**src/rtl/instr_register_alu.sv**
```systemverilog
// rtl/instr_register_alu.sv - instruction register file with write-time result stage
//
// Purpose:
//   DEPTH-entry register file. Each entry holds an opcode, two signed operands,
//   a valid bit and, when INSTR_REG_RESULT_EN is defined, the arithmetic result
//   and a divide-by-zero flag computed when the entry is written. Reads are
//   registered with one cycle of latency and marked by a single-cycle rd_valid pulse.
//
// Configuration:
//   INSTR_REG_RESULT_EN - when defined, builds the ALU and the result and
//                         div_zero storage. When undefined, rd_result and
//                         rd_div_zero are tied to 0.
//
// Ports:
//   clk            in   rising-edge clock
//   reset          in   synchronous active-high reset
//   load_en        in   write strobe
//   opcode         in   4-bit operation code (instr_register_pkg::opcode_t)
//   operand_a/b    in   OPW-bit signed operands
//   write_pointer  in   AW-bit write address
//   rd_en          in   read request
//   read_pointer   in   AW-bit read address
//   rd_valid       out  one-cycle pulse that marks valid read data
//   rd_hit         out  the entry that was read had been written since reset
//   rd_opcode      out  stored opcode
//   rd_operand_a/b out  stored operands
//   rd_result      out  stored 2*OPW-bit signed result
//   rd_div_zero    out  stored divide-by-zero flag
//   num_valid      out  number of distinct entries written since reset

package instr_register_pkg;
  typedef enum logic [3:0] {
    ZERO  = 4'd0,
    PASSA = 4'd1,
    PASSB = 4'd2,
    ADD   = 4'd3,
    SUB   = 4'd4,
    MULT  = 4'd5,
    DIV   = 4'd6,
    MOD   = 4'd7
  } opcode_t;
endpackage

module instr_register_alu #(
  parameter int DEPTH = 32,
  parameter int OPW   = 32,
  parameter int AW    = $clog2(DEPTH)
) (
  input  logic                  clk,
  input  logic                  reset,
  input  logic                  load_en,
  input  logic [3:0]            opcode,
  input  logic [OPW-1:0]        operand_a,
  input  logic [OPW-1:0]        operand_b,
  input  logic [AW-1:0]         write_pointer,
  input  logic                  rd_en,
  input  logic [AW-1:0]         read_pointer,
  output logic                  rd_valid,
  output logic                  rd_hit,
  output logic [3:0]            rd_opcode,
  output logic [OPW-1:0]        rd_operand_a,
  output logic [OPW-1:0]        rd_operand_b,
  output logic [2*OPW-1:0]      rd_result,
  output logic                  rd_div_zero,
  output logic [AW:0]           num_valid
);

  localparam logic [AW:0] FULL_COUNT = (AW+1)'(DEPTH);
  localparam logic [AW:0] ONE_COUNT  = (AW+1)'(1);

  logic [DEPTH-1:0] entry_valid;
  logic [3:0]       mem_opcode [DEPTH];
  logic [OPW-1:0]   mem_a      [DEPTH];
  logic [OPW-1:0]   mem_b      [DEPTH];

  // Valid bits, opcode and operands. The read below samples these arrays
  // before this edge's write lands. A read and a write to the same address
  // in the same cycle are therefore read-before-write.
  always_ff @(posedge clk) begin
    if (reset) begin
      entry_valid <= '0;
      num_valid   <= '0;
      for (int i = 0; i < DEPTH; i++) begin
        mem_opcode[i] <= '0;
        mem_a[i]      <= '0;
        mem_b[i]      <= '0;
      end
    end else if (load_en) begin
      entry_valid[write_pointer] <= 1'b1;
      mem_opcode[write_pointer]  <= opcode;
      mem_a[write_pointer]       <= operand_a;
      mem_b[write_pointer]       <= operand_b;
      // Count only first writes. The saturation guard is redundant while
      // the valid bits stay consistent. It keeps the counter bounded anyway.
      if (!entry_valid[write_pointer] && num_valid != FULL_COUNT)
        num_valid <= num_valid + ONE_COUNT;
    end
  end

  // Registered read port. Entries that were never written hold zeros from
  // reset, so they read back with all data 0 and no special casing.
  always_ff @(posedge clk) begin
    if (reset) begin
      rd_valid     <= 1'b0;
      rd_hit       <= 1'b0;
      rd_opcode    <= '0;
      rd_operand_a <= '0;
      rd_operand_b <= '0;
    end else begin
      rd_valid <= rd_en;
      if (rd_en) begin
        rd_hit       <= entry_valid[read_pointer];
        rd_opcode    <= mem_opcode[read_pointer];
        rd_operand_a <= mem_a[read_pointer];
        rd_operand_b <= mem_b[read_pointer];
      end
    end
  end

`ifdef INSTR_REG_RESULT_EN
  import instr_register_pkg::*;

  logic signed [2*OPW-1:0] a_ext;
  logic signed [2*OPW-1:0] b_ext;
  logic signed [2*OPW-1:0] alu_result;
  logic                    alu_div_zero;

  logic [2*OPW-1:0] mem_result [DEPTH];
  logic             mem_dz     [DEPTH];

  // The operands are extended to the full result width first. This keeps the
  // product exact. It also means that MIN / -1 fits without overflow.
  assign a_ext = {{OPW{operand_a[OPW-1]}}, operand_a};
  assign b_ext = {{OPW{operand_b[OPW-1]}}, operand_b};

  // Single-cycle ALU. Signed / and % truncate toward zero, so the remainder
  // takes the sign of a.
  always_comb begin
    alu_result   = '0;
    alu_div_zero = 1'b0;
    case (opcode)
      PASSA: alu_result = a_ext;
      PASSB: alu_result = b_ext;
      ADD:   alu_result = a_ext + b_ext;
      SUB:   alu_result = a_ext - b_ext;
      MULT:  alu_result = a_ext * b_ext;
      DIV: begin
        if (b_ext == '0) alu_div_zero = 1'b1;
        else             alu_result   = a_ext / b_ext;
      end
      MOD: begin
        if (b_ext == '0) alu_div_zero = 1'b1;
        else             alu_result   = a_ext % b_ext;
      end
      default: alu_result = '0;
    endcase
  end

  always_ff @(posedge clk) begin
    if (reset) begin
      for (int i = 0; i < DEPTH; i++) begin
        mem_result[i] <= '0;
        mem_dz[i]     <= 1'b0;
      end
    end else if (load_en) begin
      mem_result[write_pointer] <= alu_result;
      mem_dz[write_pointer]     <= alu_div_zero;
    end
  end

  always_ff @(posedge clk) begin
    if (reset) begin
      rd_result   <= '0;
      rd_div_zero <= 1'b0;
    end else if (rd_en) begin
      rd_result   <= mem_result[read_pointer];
      rd_div_zero <= mem_dz[read_pointer];
    end
  end
`else
  assign rd_result   = '0;
  assign rd_div_zero = 1'b0;
`endif

endmodule
```
**config.mk**
```make
export PLATFORM = asap7
export DESIGN_NAME = instr_register_alu
export DESIGN_NICKNAME = d
export VERILOG_FILES = /design/src/rtl/instr_register_alu.sv
export SDC_FILE = /design/constraint.sdc
export NUM_CORES = 2
export LEC_CHECK = 0
export ABC_CLOCK_PERIOD_IN_PS = 484
export BUFFER_PORTS_ARGS = -buffer_cell BUFx2_ASAP7_75t_R
export CAP_MARGIN = 5
export CORE_ASPECT_RATIO = 1.2
export CORE_MARGIN = 1.5
export CORE_UTILIZATION = 44
export CORNER = TC
export CTS_CLUSTER_SIZE = 16
export DETAILED_ROUTE_END_ITERATION = 16
export PLACE_DENSITY = 0.64
export REMOVE_ABC_BUFFERS = 1
export SKIP_LAST_GASP = 1
export SLEW_MARGIN = 20
export SYNTH_ARGS = -nofsm -noshare
export SYNTH_HDL_FRONTEND = slang
export SYNTH_SLANG_ARGS = --single-unit
export TNS_END_PERCENT = 1
```
**constraint.sdc**
```tcl
# times in ps, capacitances in fF
create_clock -name clk -period 484 [get_ports clk]
set_clock_uncertainty 5 [all_clocks]
set_input_delay 48.4 -clock clk [delete_from_list [all_inputs] [get_ports clk]]
set_output_delay 48.4 -clock clk [all_outputs]
set_load 0.5 [all_outputs]
```
# After elaboration in Yosys (flattened, before gate mapping)

Memory sizes are Yosys's and may differ from the RTL's. A register that Yosys moved wholly into a read port is not among the register bits.
Cells that the tools add are included.

Bits in registers: 40
Bits in writable memories: 2176
Input port bits: 82
Word-level logic and storage cells: 40
Memories kept: 3

Add/subtract/negate cells: 1
Order comparisons: 3
Equal/unequal tests: 1
Mux-type cells: 20
Bitwise operators: 1
Reduce and logical (&&, ||, !) cells: 7

Memories:

| memory     | depth | width | rd ports | clocked after memory_dff | write ports | line | text |
|---|---|---|---|---|---|---|---|
| mem_a      | 32    | 32    | 1        | 1                        | 32          | 73   | `logic [OPW-1:0] mem_a [DEPTH];` |
| mem_b      | 32    | 32    | 1        | 1                        | 32          | 74   | `logic [OPW-1:0] mem_b [DEPTH];` |
| mem_opcode | 32    | 4     | 1        | 1                        | 32          | 72   | `logic [3:0] mem_opcode [DEPTH];` |

Operators with widths:

| kind                | count |
|---|---|
| $mux 32             | 2 |
| $reduce_or 32->1    | 2 |
| $or 32x32->32       | 1 |
| $mux 5              | 3 |
| $lt 5x6->1 const B  | 2 |
| $mux 1              | 11 |
| $bmux 1 s5          | 2 |
| $add 6x1->6 const B | 1 |
| $ne 6x6->1 const B  | 1 |
| $demux 1 s5         | 1 |
| $ge 5x1->1 const B  | 1 |
| $mux 4              | 1 |
| $reduce_or 4->1     | 1 |
| $logic_and 1x1->1   | 2 |
| $reduce_and 2->1    | 1 |
| $logic_not 1->1     | 1 |

# Logic depth before layout (Yosys ltp)

Depth after elaboration: 5
Mapped depth: 11
Gate-level depth less buffers: 6

# Worst setup path before layout

OpenSTA, ideal clock, no wires.

Kind: input-to-reg
Start point: in reset
End point: mem mem_b[2][12]
Setup time: 18.0 ps
Arrival: 278.9 ps
Required time: 461.0 ps
Path slack: 182.2 ps
Cell stages on the path: 11
Cell sequence: BUFx3 INVx1 AND3x1 BUFx6f AND2x4 BUFx12f NAND3x1 BUFx4f BUFx3 OAI21x1 OA21x2

RTL lines:

| element            | line | text |
|---|---|---|
| start: declaration | 50   | `input logic reset,` |
| end: declaration   | 74   |  |

==> flow_summary.toml <==
[routing]
m2Wirelength_um = 16700
m3_length_um = 24700
highest_layer = "M7"
drtIter0Drc = 2994
drtPass1Iterations = 6
wl_um = 48300
drc_errors = 0
routed_via_density = 9.74
antenna_left = 0
vias = 123000
dr_wl_m4_um = 5710
routedWlPerCell_um = 3.83

[synth]
synth-seq-cells = 2284
synth_top_area_frac = 0.405
syn_area_per_cell_um2 = 0.133
ys_types = 39
syn_area_um2 = 1640
syn_inst = 12400
yosysTopAreaCell = "DFFHQNx1"
yosys_warnings = 1
synth_area_leaders = "DFFHQNx1 (41%), OA21x2 (14%), OAI21x1 (11%), OA211x2 (6.6%), BUFx2 (5.7%)"
ys_seq_area_frac = 0.405

[final_layout]
final_cells = 12600
fin_area_um2 = 1710
layout_common_cells = "DFFHQNx1 (2,284), OA21x2 (2,256), OAI21x1 (1,618)"
fill_cells = 17400
antenna_cells = 0
layout-drive-gt1-share = 0.392
final_common_cell = "DFFHQNx1"
finalNetCount = 11900
area_delta_synth_final_pct = 3.84

[cts]
cts_resized = 0
clk_latency_ps = 130
path_clk_slew_ps = 14
cts.sinks = 2284
cts_root_buf = "BUFx16f"
htree_levels = 4
cts_inserted_buffers = 169
cts_tree = "done"
clockBufferDepth = 4
cts_setup_buffers = 0

[floorplanning]
chipHeight_um = 70.0
die_w_um = 58.8
core_um2 = 3720
initial_core_util = 0.442
ioPinCount = 223
dieArea_um2 = 4110
num_rows = 247

[run_status]
status = "finished, violations left"
failed_checks = "max-slew violations"

[pwr]
p_sw_frac = 0.230
pwr-share-seq = 0.462
irDropWorstVdd_mv = 4.18
p_leak_nw = 1760
comb_power_share = 0.100
p_int_w = 0.00969
p_per_area_nw_per_um2 = 7370
power.switching_w = 0.00290
power_frac_clock = 0.438

[timing]
hold_viol = 0
fin_setup_tns_ps = 0
fmax_ghz = 2.63
finalSetupViolations = 0
drv_slew = 39
rsz0062_at_grt = "no"
period_minus_slack_ps = 380
finalCritPeriodShare = 0.786
worst_pin_slew_ps = 352
max_slew_margin = -0.101

[critical_path]
start_kind = "primary input"
crit_type = "in -> reg"
worstPathArrival_ps = 484
critical_path.max_fanout = 97
crit_required_ps = 588
worstSetupEndpointType = "flop"

[worst_hold_path]
hp-class = "in -> reg"

[grt]
grt_pass1_wl_um = 68100
grt_util_all_layers = 0.135
grt_pass1_vias = 104000
grt-ovfl-total = 0
grt_max_degree = 145

[job]
cap_violations = 0

[placed_design]
gp_congestion = 0.582
io_buffers = 157
placed_area_um2 = 1610
dp.cells = 12200
hpwlAfterDp_um = 28300
==> synthesized netlist by cell type <==
cell type	number
DFFHQNx1	2284
OA21x2	2256
OAI21x1	1618
BUFx2	1275
OA211x2	936
INVx1	877
NAND2x1	808
AO32x1	603
AO21x1	261
BUFx3	256
OR3x1	183
OR2x2	182
OR4x1	179
AND2x2	176
AOI211x1	170
AND4x1	86
OR5x1	38
AND3x1	35
BUFx6f	34
BUFx4f	24
OA33x2	23
BUFx12f	12
NOR2x1	8
AO33x2	7
NAND2x2	7
AND5x1	4
AO31x2	4
AND2x4	3
NOR2x2	3
AO221x1	2
AOI21x1	2
INVx2	2
NAND3x1	2
NOR3x1	2
AO21x2	1
INVx3	1
INVx4	1
OA31x2	1
TIELOx1	1
==> cell type report <==
class,instances,area (um2),share of cell area
Tie cell,65,2.84,0.00166
Timing Repair Buffer,864,89.7,0.0526
Clock inverter,5,1.43,0.000837
Multi-Input combinational cell,7600,813,0.476
Tap cell,743,21.7,0.0127
Clock buffer,173,73.3,0.0429
Inverter,881,39.1,0.0229
Sequential cell,2284,666,0.390
==> kinds of logic (layout without fill, tap and decap cells) <==
logic type / Yosys count / in the layout / share of synthesized area
AND/OR/NAND/NOR: 1716 / 1716 / 0.0950
flip-flops: 2284 / 2284 / 0.405
AO/OA/AOI/OAI: 5884 / 5884 / 0.400
other: 1 / 65 / 0.0000266
buffers and inverters: 2482 / 1923 / 0.100
==> routing by layer <==
metal  GRT usage  vias to the layer above
M5        0.0212                       12
M1             -                    42700
M4        0.0281                      839
M6             0                       10
M2         0.304                    69900
M3         0.295                     9344
M7      0.000227                        -
==> flip-flops by register name, summed over array words and instances (netlist names) <==
register	flops
mem_b	1024
rd_hit	1
num_valid	6
rd_opcode	4
mem_opcode	128
rd_operand_a	32
mem_a	1024
rd_valid	1
entry_valid	32
rd_operand_b	32
==> path summary, 6_finish.rpt <==
kind | startpoint | to | slack, ps | cells after the start
max | reset | mem_b[8][24] | 104 | 10
min | operand_a[21] | mem_a[2][21] | 20 | 5
max reg2reg | entry_valid[1] | num_valid[2] | 187 | 6
min reg2reg | entry_valid[0] | entry_valid[0] | 48 | 1
==> timing repair <==
| action | CTS | global route |
|---|---|---|
| endpoints found under the hold margin | 2205 | 0 |
| hold buffers | 245 | 0 |
| endpoints found under the setup margin | 0 | 0 |
==> stage by stage <==
| stage | setup WS [ps] | hold WS, ps | total power (W) | utilization |
|---|---|---|---|---|
| 6_report | 104 | 19.9 | 0.0126 | 0.459 |
| 5_1_grt | 127 | 13.9 | 0.0128 | 0.459 |
| 4_1_cts | 154 | 0.107 | 0.0126 | 0.458 |
| 3_5_place_dp | 45.6 | 47.9 | 0.00718 | 0.433 |
| 3_3_place_gp | 47.6 | 46.9 | 0.00717 | 0.433 |
| 2_1_floorplan | -2712 | 40.5 | 0.00668 | - |
==> power by group through the flow <==
stage	Sequential (W)	Clock (W)	Combinational (W)
after detailed placement	0.00598	0	0.00120
after CTS	0.00582	0.00552	0.00123
after global placement	0.00598	0	0.00119
final	0.00581	0.00552	0.00126
after global routing	0.00581	0.00569	0.00130
after floorplan	0.00597	0	0.000712
==> critical path, cell delays in order <==
cell and delay (ps):
BUFx2 15, BUFx2 18, BUFx8 26, INVx4 12, AND3x1 54, BUFx6f 49, BUFx6f 41, AO32x1 55
OA21x2 23, BUFx2 18
(Power assumes the default switching activity.)
